$ cat config.mk
export PLATFORM = asap7
export DESIGN_NAME = dbus_arbiter
export DESIGN_NICKNAME = d
export VERILOG_FILES = /design/src/rtl/bus_pkg.sv /design/src/rtl/rr_arbiter.sv /design/src/rtl/dbus_arbiter.sv
export SDC_FILE = /design/constraint.sdc
export NUM_CORES = 1
export LEC_CHECK = 0
export BUFFER_PORTS_ARGS = -buffer_cell BUFx2_ASAP7_75t_R
export CAP_MARGIN = 20
export CORE_MARGIN = 1
export CORE_UTILIZATION = 53
export CORNER = TC
export DETAILED_ROUTE_END_ITERATION = 8
export HOLD_SLACK_MARGIN = 3.0
export PLACE_DENSITY = 0.88
export REMOVE_ABC_BUFFERS = 1
export SYNTH_ARGS = -nofsm -noshare
export SYNTH_HDL_FRONTEND = slang
export SYNTH_SLANG_ARGS = --single-unit
$ cat constraint.sdc
# times in ps, capacitances in fF
create_clock -name clk -period 610 [get_ports clk]
set_input_delay 30.5 -clock clk [delete_from_list [all_inputs] [get_ports clk]]
set_output_delay 30.5 -clock clk [all_outputs]
set_load 10 [all_outputs]
$ cat src/rtl/bus_pkg.sv
// Shared types for the data-bus arbiter: transfer type/size encodings and the
// arbiter FSM state.
package bus_pkg;

    typedef enum logic {
        READ  = 1'b0,
        WRITE = 1'b1
    } ttype_e;

    typedef enum logic [1:0] {
        BYTE     = 2'd0,
        HALFWORD = 2'd1,
        WORD     = 2'd2
    } tsize_e;

    typedef enum logic [1:0] {
        IDLE  = 2'd0,
        ISSUE = 2'd1,
        WAIT  = 2'd2
    } arb_state_e;

endpackage

$ cat src/rtl/rr_arbiter.sv
// Combinational round-robin picker: first requester after last_grant, with
// wrap-around. The pointer register is owned by the caller.
module rr_arbiter #(
    parameter int N  = 2,
    parameter int IW = (N > 1) ? $clog2(N) : 1
) (
    input  logic [N-1:0]  req,
    input  logic [IW-1:0] last_grant,
    output logic [N-1:0]  grant,
    output logic [IW-1:0] grant_idx
);

    logic          found;
    logic [IW-1:0] idx;

    always_comb begin
        grant     = '0;
        grant_idx = '0;
        found     = 1'b0;
        idx       = '0;
        // Offsets 1..N visit every master once, ending on last_grant itself.
        for (int i = 1; i <= N; i++) begin
            idx = IW'((int'(last_grant) + i) % N);
            if (!found && req[idx]) begin
                found      = 1'b1;
                grant[idx] = 1'b1;
                grant_idx  = idx;
            end
        end
    end

endmodule

$ cat src/rtl/dbus_arbiter.sv
// Shares one slave bus port between NUM_MASTERS requesters with round-robin
// arbitration, a one-cycle bstart and a completion watchdog.
module dbus_arbiter
    import bus_pkg::*;
#(
    parameter int NUM_MASTERS    = 2,
    parameter int ADDR_W         = 32,
    parameter int DATA_W         = 32,
    parameter int TIMEOUT_CYCLES = 64
) (
    input  logic                          clk,
    input  logic                          rst_n,
    input  logic [NUM_MASTERS-1:0]        m_req,
    input  logic [NUM_MASTERS*ADDR_W-1:0] m_addr,
    input  logic [NUM_MASTERS-1:0]        m_ttype,
    input  logic [NUM_MASTERS*2-1:0]      m_tsize,
    input  logic [NUM_MASTERS*DATA_W-1:0] m_wdata,
    output logic [DATA_W-1:0]             m_rdata,
    output logic [NUM_MASTERS-1:0]        m_done,
    output logic                          m_err,
    output logic                          s_bstart,
    output logic [ADDR_W-1:0]             s_addr,
    output logic                          s_ttype,
    output logic [1:0]                    s_tsize,
    output logic [DATA_W-1:0]             s_wdata,
    input  logic [DATA_W-1:0]             s_rdata,
    input  logic                          s_done,
    output logic                          busy,
    output logic [1:0]                    dbg_state
);

    localparam int IW = (NUM_MASTERS > 1) ? $clog2(NUM_MASTERS) : 1;
    localparam int CW = (TIMEOUT_CYCLES > 0) ? $clog2(TIMEOUT_CYCLES + 1) : 1;
    localparam logic [CW-1:0] TO_LAST = CW'((TIMEOUT_CYCLES > 0) ? TIMEOUT_CYCLES - 1 : 0);

    arb_state_e           state;
    logic [IW-1:0]        owner;
    logic [IW-1:0]        last_grant;
    logic [CW-1:0]        cnt;
    logic [NUM_MASTERS-1:0] win_grant;
    logic [IW-1:0]        win_idx;
    logic                 to_hit;
    logic                 fin;

    rr_arbiter #(
        .N  (NUM_MASTERS),
        .IW (IW)
    ) u_rr (
        .req        (m_req),
        .last_grant (last_grant),
        .grant      (win_grant),
        .grant_idx  (win_idx)
    );

    // s_done always beats a watchdog expiry landing in the same cycle.
    assign to_hit = (TIMEOUT_CYCLES != 0) && (cnt == TO_LAST);
    assign fin    = ((state == ISSUE) && s_done) ||
                    ((state == WAIT) && (s_done || to_hit));

    always_comb begin
        m_done  = '0;
        m_err   = 1'b0;
        m_rdata = '0;
        if (fin) begin
            m_done[owner] = 1'b1;
            m_err         = ~s_done;
            if (s_done) begin
                m_rdata = s_rdata;
            end
        end
    end

    assign busy      = (state != IDLE);
    assign dbg_state = state;

    always_ff @(posedge clk or negedge rst_n) begin
        if (!rst_n) begin
            state      <= IDLE;
            s_bstart   <= 1'b0;
            s_addr     <= '0;
            s_wdata    <= '0;
            s_ttype    <= 1'b0;
            s_tsize    <= '0;
            owner      <= '0;
            last_grant <= IW'(NUM_MASTERS - 1);
            cnt        <= '0;
        end else begin
            s_bstart <= 1'b0;
            case (state)
                IDLE: begin
                    if (|win_grant) begin
                        s_addr   <= m_addr[win_idx*ADDR_W +: ADDR_W];
                        s_wdata  <= m_wdata[win_idx*DATA_W +: DATA_W];
                        s_ttype  <= m_ttype[win_idx];
                        s_tsize  <= m_tsize[win_idx*2 +: 2];
                        owner    <= win_idx;
                        s_bstart <= 1'b1;
                        state    <= ISSUE;
                    end
                end
                ISSUE: begin
                    cnt <= '0;
                    if (fin) begin
                        last_grant <= owner;
                        state      <= IDLE;
                    end else begin
                        state <= WAIT;
                    end
                end
                WAIT: begin
                    if (fin) begin
                        last_grant <= owner;
                        state      <= IDLE;
                    end else begin
                        cnt <= cnt + CW'(1);
                    end
                end
                default: state <= IDLE;
            endcase
        end
    end

endmodule

# Yosys cells after proc, flatten, opt, wreduce, memory -nomap -nowiden
# Index checks and enable logic that the tools add are counted.
# Widths: inputs -> output; s select.
totals:
  register_bits: 79
  mem_bits_rw: 0
  mem_bits_ro: 0
  latch_bits: 0
  memories: 0
  out_inout_bits: 106
  word_cells: 77
op_classes:
  n_shift: 3
  bitwise: 2
  reduce_logical: 18
  eq_ne: 6
  n_mux: 29
  n_div: 0
  n_lt_le_gt_ge: 7
  mul: 0
  n_addsub: 3
op_table:
  columns: ["operator", "n"]
  rows:
  - ["$shiftx 64x7->32", 2]
  - ["$mux 32", 2]
  - ["$mux 1", 15]
  - ["$pmux 7 s2", 1]
  - ["$mux 2", 6]
  - ["$lt 1x2->1 const B", 4]
  - ["$reduce_and 2->1", 4]
  - ["$add 7x1->7 const B", 1]
  - ["$eq 7x6->1 const B", 1]
  - ["$mux 7", 1]
  - ["$logic_and 1x1->1", 6]
  - ["$ne 2x2->1 const B", 3]
  - ["$pmux 2 s3", 1]
  - ["$reduce_bool 2->1", 2]
  - ["$reduce_or 2->1", 2]
  - ["$shiftx 4x3->2", 1]
  - ["$demux 1 s1", 3]
  - ["$ge 1x1->1 const B", 3]
  - ["$add 1x1->1 const B", 2]
  - ["$eq 2x1->1 const B", 1]
  - ["$eq 2x2->1 const B", 1]
  - ["$logic_not 2->1", 1]
  - ["$logic_or 1x1->1", 2]
  - ["$or 2x2->2", 1]
  - ["other kinds (2)", 2]

# Longest topological paths before layout
# Gate-level depths: netlist of run 1.
depth:
  word_depth: 11
  depth_mapped: 6
  depth_no_buf: 4

# By module
# From an unflattened synthesis of run 1, not the netlist that was laid out.
unflattened:
  cells_unflattened: 555
  area_unflattened_um2: 69.299
by_module_without_submodules:
  columns: ["module", "cells_per_inst", "n_inst", "area_per_inst_um2", "seq_area_each_um2"]
  rows:
  - ["dbus_arbiter", 551, 1, 68.949, 29.947]
  - ["rr_arbiter", 4, 1, 0.350, 0.000]

# Least setup slack after synthesis of run 1
# Ideal clock, no wire load.
synth_timing:
  kind: "register to output"
  start: "register cnt[0]"
  end: "output m_done[0]"
  path_slack_ps: 317.1
  path_stages_with_launch: 6
  t_required_ps: 579.5
  n_path_buf: 1
  t_arrival_ps: 262.4
  cell_sequence: "DFFASRHQNx1 -> OR3x2 -> OR5x1 -> BUFx6f -> OAI21x1 -> AND2x2"
synth_via:
  elab_chain_cells: 5
synth_lines:
  columns: ["element", "line", "text"]
  rows:
  - ["start: declaration", "dbus_arbiter.sv:39", "logic [CW-1:0] cnt;"]
  - ["start signal: assignment", "dbus_arbiter.sv:115", "cnt <= cnt + CW'(1);"]
  - ["$eq 7x6->1", "dbus_arbiter.sv:56", "assign to_hit = (TIMEOUT_CYCLES != 0) && (cnt == TO_LAST);"]
  - ["$logic_or 1x1->1", "dbus_arbiter.sv:58", "((state == WAIT) && (s_done || to_hit));"]
  - ["$logic_and 1x1->1", "dbus_arbiter.sv:58", null]
  - ["$logic_or 1x1->1", "dbus_arbiter.sv:57", "assign fin = ((state == ISSUE) && s_done) ||"]
  - ["$mux 2", "dbus_arbiter.sv:64", "if (fin) begin"]
  - ["end: declaration", "dbus_arbiter.sv:19", "output logic [NUM_MASTERS-1:0] m_done,"]
# No other way between the ends.

# Worst setup path after layout of run 1
layout_timing:
  start: "register state[0], in the netlist dbg_state[0]"
  end: "output m_done[0]"
layout_via:
  elab_chain_cells: 4
  elab_cells_between_ends: 6
layout_lines:
  columns: ["element", "line", "text"]
  rows:
  - ["start: declaration", "dbus_arbiter.sv:36", "arb_state_e state;"]
  - ["start signal: assignment", "dbus_arbiter.sv:78", "state <= IDLE;"]
  - ["start signal: assignment", "dbus_arbiter.sv:98", "state <= ISSUE;"]
  - ["start signal: assignment", "dbus_arbiter.sv:105", "state <= IDLE;"]
  - ["$eq 2x1->1 or $eq 2x2->1 (tied branches)", "dbus_arbiter.sv:57, dbus_arbiter.sv:58", null]
  - ["$logic_and 1x1->1, on equally long branches", "dbus_arbiter.sv:57, dbus_arbiter.sv:58", null]
  - ["$logic_or 1x1->1 *", "dbus_arbiter.sv:57", null]
  - ["$mux 2 *", "dbus_arbiter.sv:64", null]
# Mark *: on every way between the ends. The rest lies on a longest branch, timed or not.

==> out/summary.txt, run 1 <==
area grow syn2layout - 39.6%
Setup Skew - 4.05 ps
CP Max Fanout - 33
TritonCTS Buffers - 9
Sw Share - 51.6%
total negative slack - 0 ps
Cell Pwr Density - 10600 mW/mm2
vias per cell - 7.14
register area share after synthesis - 39.4%
Total GRT Usage - 13.2%
Clock Pin Slew Worst Setup and Hold Paths - 24 ps
Placer Congestion - 0.571
Initial DRC Count - 173
Die Width - 14.0 um
cts repair resizes - 0
maximum vdd drop - 2.43 mV
min Tclk post-route - 428 ps
die height - 14.0 um
unrepaired setup endpoints after global routing - false
Max Slew Vio Count - 0
worst endpoint required time - 580 ps
#FFs+latches synth - 79
final setup margin - 182 ps
DRC Markers - 0
Combinational Power Share - 65.3%
Psw - 0.582 mW
CTS H-tree lvls - 3
total placed cells including tap cells - 891
nets@finish - 1052
gr ovfl total - 0
status - finished, final reports clean
Worst Tran Pin Value - 273 ps
min-delay worst type - in2reg
final hold vios - 0
via count - 6952
post-route cell area - 106 um2
Initial Utilization - 53.6%
worst-skew pair later-pin latency - 63 ps
share of layout cells above drive strength 1 - 66.4%
CP Class - reg2out
Flop pwr share - 25.2%
ys flop type - DFFASRHQNx1
Mean Syn Cell Area - 0.154 um2
unique cell type count in the Yosys netlist - 28
Antenna Nets Post-Route - 0
FP Rows - 44
crit share post-route - 70.2%
Synth Cell Area - 76.0 um2
TritonCTS clock tree - done
ANT cells - 0
Final setup viols - 0
first-pass GRT wire length - 3280 um
first drt pass iteration count - 4
max-cap violation count - 0
post-layout util - 74.8%
sequential cell area - 29.9 um2
Bufs on Longest Clock Path - 2
clock network power share - 9.4%
Synth async-reset ratio - 100%
die area - 195 um2
Top Ports - 277
Peak Freq - 2340 MHz
Root Buffer - BUFx4
Setup WS pre-CTS - 225 ps
WL/cell - 2.24 um
post-synthesis instance total - 493
Sink Count - 79
most frequent cells in the layout - BUFx2, INVx1, DFFASRHQNx1, TIEHIx1, OA211x2
Crit. End Element - output pin
filler instances - 583
IO Port Bufs - 276
number of global-route vias before repair - 6552
leading cell type in the layout, fill and taps excluded - BUFx2
LEAKAGE - 75.3 nW
max_slew headroom - 14.8%
area of placed instances - 99.0 um2
Power Internal - 0.545 mW
core area - 142 um2
largest net degree at the start of global routing - 71
Final HPWL DP - 1510 um
synth warn - 1
total power - 1.13 mW
WP data arrival - 397 ps
Multi-input gate area - 38.5 um2
routed wire length - 2190 um
Worst Hold Slack - 7.04 ps
Layout Cells excl Fill - 974
startpoint class of the critical path - flop
path summary, 6_finish.rpt:
kind / start / endpoint / slack, ps / depth (start not counted)
hold reg to reg: owner / last_grant / 67 / 1
setup / recovery: dbg_state[0] / m_done[0] / 182 / 5
setup reg to reg: dbg_state[0] / s_addr[8] / 238 / 6
hold / removal: m_wdata[11] / s_wdata[11] / 7 / 3
max in group asynchronous: rst_n / s_wdata[8] / 463 / 2
min in group asynchronous: rst_n / s_wdata[27] / 9 / 1
cells in the mapped netlist, types with 2 or more instances:
cell	instances	area [um2]
BUFx6f	2	0.292
BUFx2	49	3.57
AND3x1	36	3.15
DFFASRHQNx1	79	29.9
OA21x2	67	6.84
AND4x1	2	0.204
AO221x2	2	0.321
AO211x2	70	16.3
AND2x2	6	0.525
OA211x2	71	8.28
NAND2x1	2	0.175
OR3x1	3	0.262
NOR2x1	6	0.525
OAI21x1	3	0.350
INVx1	82	3.59
routing by layer:
layer,vias to the layer above,part of all wire [%],wire (um),track usage [%]
M7,-,0.14,3,0.177
M4,219,12,260,4.15
M3,679,50,1080,27.4
M2,3587,29,626,25.2
M1,2463,-,-,-
M5,2,9.7,212,7.81
M6,2,0,0,0
layout make-up:
cell class,count,area share [%]
Multi-Input combinational cell,279,36.3
Sequential cell,79,28.2
Timing Repair Buffer,350,24.5
Inverter,83,3.50
Tie cell,79,3.26
Tap cell,88,2.42
Clock buffer,15,1.72
Clock inverter,1,0.0824
cells by family (layout without fill, tap and decap cells):
| kind of cell | count (synthesis) | in the layout | synth area share (%) |
|---|---|---|---|
| buffers and inverters | 134 | 449 | 9.93 |
| AO/OA/AOI/OAI | 218 | 218 | 43.2 |
| flip-flops | 79 | 79 | 39.4 |
| XOR/XNOR | 1 | 1 | 0.211 |
| AND/OR/NAND/NOR | 60 | 60 | 7.23 |
| other | 1 | 79 | 0.0575 |
power groups by stage:
stage	Sequential (mW)	Combinational (mW)	Clock [mW]
finish	0.285	0.736	0.106
global route	0.288	0.755	0.112
CTS	0.284	0.729	0.107
detailed placement	0.289	0.721	0
global placement	0.287	0.715	0
floorplan	0.298	0.563	0
sequential cells by signal, indices dropped and copies added (netlist names):
name / cells
cnt: 7
owner: 1
s_wdata: 32
dbg_state: 2
s_addr: 32
s_bstart: 1
s_ttype: 1
s_tsize: 2
last_grant: 1
what timing repair did:
| item | in CTS | in global routing |
|---|---|---|
| setup endpoints to repair | 0 | 0 |
| setup buffers | 0 | 0 |
| hold buffers | 57 | 9 |
| hold endpoints to repair | 57 | 9 |
worst max-delay path, stage by stage, from the launching register on:
cell	delay, ps
DFFASRHQNx1	104
XOR2x2	86
NAND2x1	51
OAI21x1	28
AND2x2	27
BUFx2	35
No activity file was read; power rests on OpenSTA's default activity.
==> inputs of run 2 (changes only) <==
--- a/config.mk
+++ b/config.mk
@@ -8,11 +8,11 @@
 export BUFFER_PORTS_ARGS = -buffer_cell BUFx2_ASAP7_75t_R
 export CAP_MARGIN = 20
 export CORE_MARGIN = 1
-export CORE_UTILIZATION = 53
+export CORE_UTILIZATION = 49
 export CORNER = TC
 export DETAILED_ROUTE_END_ITERATION = 8
 export HOLD_SLACK_MARGIN = 3.0
-export PLACE_DENSITY = 0.88
+export PLACE_DENSITY = 0.83
 export REMOVE_ABC_BUFFERS = 1
 export SYNTH_ARGS = -nofsm -noshare
 export SYNTH_HDL_FRONTEND = slang
==> constraint.sdc (replaced) <==
# times in ps, capacitances in fF
create_clock -name clk -period 427 [get_ports clk]
set_input_delay 21.35 -clock clk [delete_from_list [all_inputs] [get_ports clk]]
set_output_delay 21.35 -clock clk [all_outputs]
set_load 10 [all_outputs]
==> out/summary.txt, run 2 (synthesized netlist as in run 1, its figures left out) <==
startpoint class of the critical path - flop
Die Width - 14.5 um
vias per cell - 6.88
WL/cell - 2.17 um
WP data arrival - 381 ps
max_slew headroom - 33.5%
final hold vios - 0
CP Class - reg2out
worst-skew pair later-pin latency - 63 ps
Layout Cells excl Fill - 984
Max Slew Vio Count - 0
unrepaired setup endpoints after global routing - false
worst endpoint required time - 406 ps
die height - 14.5 um
TritonCTS Buffers - 9
post-layout util - 70.4%
first-pass GRT wire length - 3310 um
leading cell type in the layout, fill and taps excluded - BUFx2
area of placed instances - 99.5 um2
Total GRT Usage - 12.3%
M3 wire length - 1050 um
Bufs on Longest Clock Path - 2
most frequent cells in the layout - BUFx2, INVx1, DFFASRHQNx1, TIEHIx1, OA211x2
maximum vdd drop - 4.56 mV
Setup WS pre-CTS - 99.3 ps
CP bufs+invs - 1
total placed cells including tap cells - 898
FP Rows - 45
post-route cell area - 106 um2
largest net degree at the start of global routing - 69
Top Ports - 277
Antenna Nets Post-Route - 0
Placer Congestion - 0.586
CP Max Fanout - 9
ANT cells - 0
largest registers - s_addr (32), s_wdata (32), cnt (7)
CP max stage delay - 86 ps
Final setup viols - 0
Worst Tran Pin Value - 213 ps
routed wire length - 2140 um
number of global-route vias before repair - 6626
CTS H-tree lvls - 3
Sink Count - 79
Routed M2 length - 623 um
gr ovfl total - 0
share of layout cells above drive strength 1 - 66.7%
first drt pass iteration count - 4
wire length on M4 - 252 um
via count - 6772
max-cap violation count - 0
Initial Utilization - 50.4%
Critical-path top delay cell - DFFASRHQNx1
area grow syn2layout - 39.7%
Crit. End Element - output pin
final setup margin - 24.9 ps
Root Buffer - BUFx4
cts repair resizes - 0
Peak Freq - 2490 MHz
total negative slack - 0 ps
Setup Skew - 3.61 ps
Cell Pwr Density - 14900 mW/mm2
total power - 1.58 mW
post-CTS setup buffer count - 0
LEAKAGE - 74.8 nW
Worst Hold Slack - 9.43 ps
DRC Markers - 0
min Tclk post-route - 402 ps
Clock Pin Slew Worst Setup and Hold Paths - 25 ps
kind of cell adding the most delay to the critical path - simple AND/OR/NAND/NOR gates
core area - 151 um2
crit share post-route - 94.2%
Final HPWL DP - 1520 um
status - finished, final reports clean
cells along the critical path - OR3x2 > OR5x1 > OAI21x1 > AND2x2 > BUFx2
nets@finish - 1062
IO Port Bufs - 276
die area - 209 um2
TritonCTS clock tree - done
min-delay worst type - in2reg
Initial DRC Count - 178
-- run 2: area by class of cell --
class / count / area (um2)
well taps: 90 / 2.62
repair buffers: 360 / 26.5
clock buffers: 11 / 1.17
flip-flops and latches: 79 / 29.9
inverters: 83 / 3.72
fillers: 683 / 44.7
tie cells: 79 / 3.46
multi-input cells: 279 / 38.5
clock inverters: 3 / 0.248
-- run 2: worst reg2reg max path: cells and delay by family, from the launching register on --
kind / cells / stage delay, ps
AO/OA/AOI/OAI: 2 / 90
flip-flops: 1 / 86
AND/OR/NAND/NOR: 2 / 135
-- run 2: where the power goes --
group	leakage (nW)	switching [mW]	internal (mW)
Clock	1.66	0.0718	0.0512
Sequential	14.3	0.0356	0.366
Combinational	58.8	0.722	0.333
-- run 2: final timing paths --
kind,slack [ps],to,from,cells past startpoint
setup / recovery,25,m_done[0],cnt[0],5
hold / removal,9,s_wdata[9],m_wdata[9],4
setup reg to reg,99,cnt[1],cnt[0],4
hold reg to reg,63,last_grant,owner,1
max in group asynchronous,334,cnt[6],rst_n,5
min in group asynchronous,26,last_grant,rst_n,5
-- run 2: metal layers --
layer  up-vias  share of wire [%]  global-route usage [%]
M1        2481                  -                       -
M2        3460                 29                    23.2
M3         624                 49                    25.4
M4         207                 12                    4.60
M5           0                 10                    7.45
M6           0                  0                       0
M7           -                  0                       0
-- run 2: what timing repair did --
item,in CTS,in global routing
setup endpoints to repair,0,0
endpoints found under the hold margin,100,0
hold buffers,72,0
==> inputs of run 3 (changes only) <==
--- a/config.mk
+++ b/config.mk
@@ -5,14 +5,15 @@
 export SDC_FILE = /design/constraint.sdc
 export NUM_CORES = 1
 export LEC_CHECK = 0
+export ABC_AREA = 1
 export BUFFER_PORTS_ARGS = -buffer_cell BUFx2_ASAP7_75t_R
 export CAP_MARGIN = 20
 export CORE_MARGIN = 1
-export CORE_UTILIZATION = 49
+export CORE_UTILIZATION = 47
 export CORNER = TC
 export DETAILED_ROUTE_END_ITERATION = 8
 export HOLD_SLACK_MARGIN = 3.0
-export PLACE_DENSITY = 0.83
+export PLACE_DENSITY = 0.82
 export REMOVE_ABC_BUFFERS = 1
 export SYNTH_ARGS = -nofsm -noshare
 export SYNTH_HDL_FRONTEND = slang
==> out/summary.txt, run 3 <==
CP Max Fanout - 68
die area - 193 um2
crit share post-route - 82.4%
WP data arrival - 398 ps
Psw - 0.876 mW
Peak Freq - 2840 MHz
sequential cell area - 29.9 um2
top cells by area, synth - DFFASRHQNx1, OA22x2, AND2x2
max_slew headroom - 25.1%
top post-synthesis cells by count - AND2x2, INVx1, DFFASRHQNx1
status - finished, final reports clean
Synth async-reset ratio - 100%
Multi-input gate area - 30.3 um2
Die Width - 13.9 um
Max Slew Vio Count - 0
final hold vios - 0
CP bufs+invs - 2
post-synthesis instance total - 491
Total GRT Usage - 12.4%
CTS H-tree lvls - 3
ANT cells - 0
share of layout cells above drive strength 1 - 62.8%
first drt pass iteration count - 4
Cell Pwr Density - 17100 mW/mm2
max-cap violation count - 0
post-CTS setup buffer count - 0
area grow syn2layout - 54.0%
most frequent cells in the layout - BUFx2, AND2x2, INVx1, DFFASRHQNx1, TIEHIx1
Combinational Power Share - 69.6%
Synth Cell Area - 66.4 um2
Placer Congestion - 0.628
Antenna Nets Post-Route - 0
cells along the critical path - NAND2x1 > AO21x2 > BUFx3 > AO21x1 > OA22x2 > BUFx2
area of placed instances - 90.9 um2
Worst Tran Pin Value - 240 ps
CP Class - reg2reg
Setup WS pre-CTS - 126 ps
Root Buffer - BUFx4
Initial DRC Count - 176
DRC Markers - 0
TritonCTS Buffers - 9
Clock Pin Slew Worst Setup and Hold Paths - 22 ps
LEAKAGE - 75.7 nW
unique cell type count in the Yosys netlist - 20
filler instances - 669
Bufs on Longest Clock Path - 2
die height - 13.9 um
cts repair resizes - 0
vias per cell - 6.16
min-delay worst type - in2async
CP max stage delay - 87 ps
count leader, synth - AND2x2
#FFs+latches synth - 79
Final setup viols - 0
worst endpoint required time - 473 ps
Sw Share - 50.1%
nets@finish - 1140
total power - 1.75 mW
FP Rows - 43
largest net degree at the start of global routing - 69
gr ovfl total - 0
kind of cell adding the most delay to the critical path - compound AO/OA/AOI/OAI gates
ys flop type - DFFASRHQNx1
hold-fix buffers at CTS - 137
register area share after synthesis - 45.1%
Yosys top cell area share - 45.1%
IO Port Bufs - 276
first-pass GRT wire length - 3100 um
startpoint class of the critical path - flop
worst-skew pair later-pin latency - 62 ps
largest registers - s_addr (32), s_wdata (32), cnt (7)
synth warn - 1
leading cell type in the layout, fill and taps excluded - BUFx2
Critical-path top delay cell - DFFASRHQNx1
Top Ports - 277
via count - 6520
Mean Syn Cell Area - 0.135 um2
core area - 137 um2
Initial Utilization - 48.4%
unrepaired setup endpoints after global routing - false
TritonCTS clock tree - done
maximum vdd drop - 7.21 mV
clock network power share - 7.1%
cell taking the most area after synthesis - DFFASRHQNx1
number of global-route vias before repair - 6469
Crit. End Element - flop
Final HPWL DP - 1370 um
final setup margin - 75.1 ps
routed wire length - 1970 um
WL/cell - 1.86 um
Flop pwr share - 23.4%
post-route cell area - 102 um2
Power Internal - 0.872 mW
Sink Count - 79
min Tclk post-route - 352 ps
Setup Skew - 3.90 ps
-- run 3: cell types whose count changed in the layout (fill, tap and decap cells not counted), moves of 3 or more --
cell,delta
NAND2x1,+23
OA21x2,-66
AO21x1,+69
AOI21x1,+7
BUFx2,+67
OA22x2,+67
AO211x2,-70
NOR2x1,+4
BUFx3,-5
OR3x1,-3
AND3x1,-33
AND2x2,+94
OA211x2,-71
-- run 3: power groups by stage --
stage	clock network [mW]	logic (mW)	registers, mW
6_report	0.123	1.22	0.409
5_1_grt	0.130	1.25	0.413
4_1_cts	0.124	1.20	0.408
3_5_place_dp	0	1.08	0.415
3_3_place_gp	0	1.07	0.413
2_1_floorplan	0	0.861	0.410
-- run 3: area by class of cell --
cell class              instances  share of cell area, %
clock buffers                  13                   1.28
clock inverters                 1                 0.0713
inverters                      86                   3.79
multi-input cells             294                   29.6
flip-flops and latches         79                   29.3
well taps                      86                   2.45
tie cells                      79                   3.38
repair buffers                420                   30.1
-- run 3: per-stage QoR --
step           setup TNS, ps  hold slack, ps  util [%]  cells
6_report                   0            1.66      74.5   1058
3_5_place_dp               0            42.0      66.2    907
5_1_grt                    0            4.03      74.5   1058
2_1_floorplan          -9690           -5.32         -    538
3_3_place_gp               0            41.8      66.2    907
4_1_cts                    0            3.45      74.5   1058
-- run 3: cell families after synthesis --
kind of cell    count (synthesis)  synth area share (%)
flops                          79                  45.1
buf+inv                       117                  9.26
other cells                     1                0.0658
xor+xnor                        1                 0.241
simple gates                  141                  18.9
compound gates                152                  26.5
-- run 3: worst register-to-register path: stages, from the launching register on --
cell	delay, ps
DFFASRHQNx1	87
NAND2x1	29
AO21x2	24
BUFx3	55
AO21x1	98
OA22x2	24
BUFx2	18
-- run 3: worst paths after layout --
| kind | startpoint | to | slack (ps) | cells after the start |
|---|---|---|---|---|
| worst max-delay path | dbg_state[0] | s_addr[15] | 75 | 6 |
| worst min-delay path | rst_n | s_wdata[17] | 2 | 2 |
| worst max register to register | dbg_state[0] | s_addr[15] | 75 | 6 |
| worst min register to register | last_grant | last_grant | 70 | 2 |
| max in group asynchronous | rst_n | s_addr[0] | 301 | 3 |
| min in group clk | s_done | dbg_state[1] | 6 | 4 |
-- run 3: layer usage --
metal	up-vias	share of wire, %	global-route usage (%)	routed length, um
M7	-	0	0	0
M6	0	0	0	0
M5	0	5.5	4.54	109
M4	133	18	7.90	360
M3	633	46	24.1	905
M2	3297	30	24.7	594
M1	2457	-	-	-
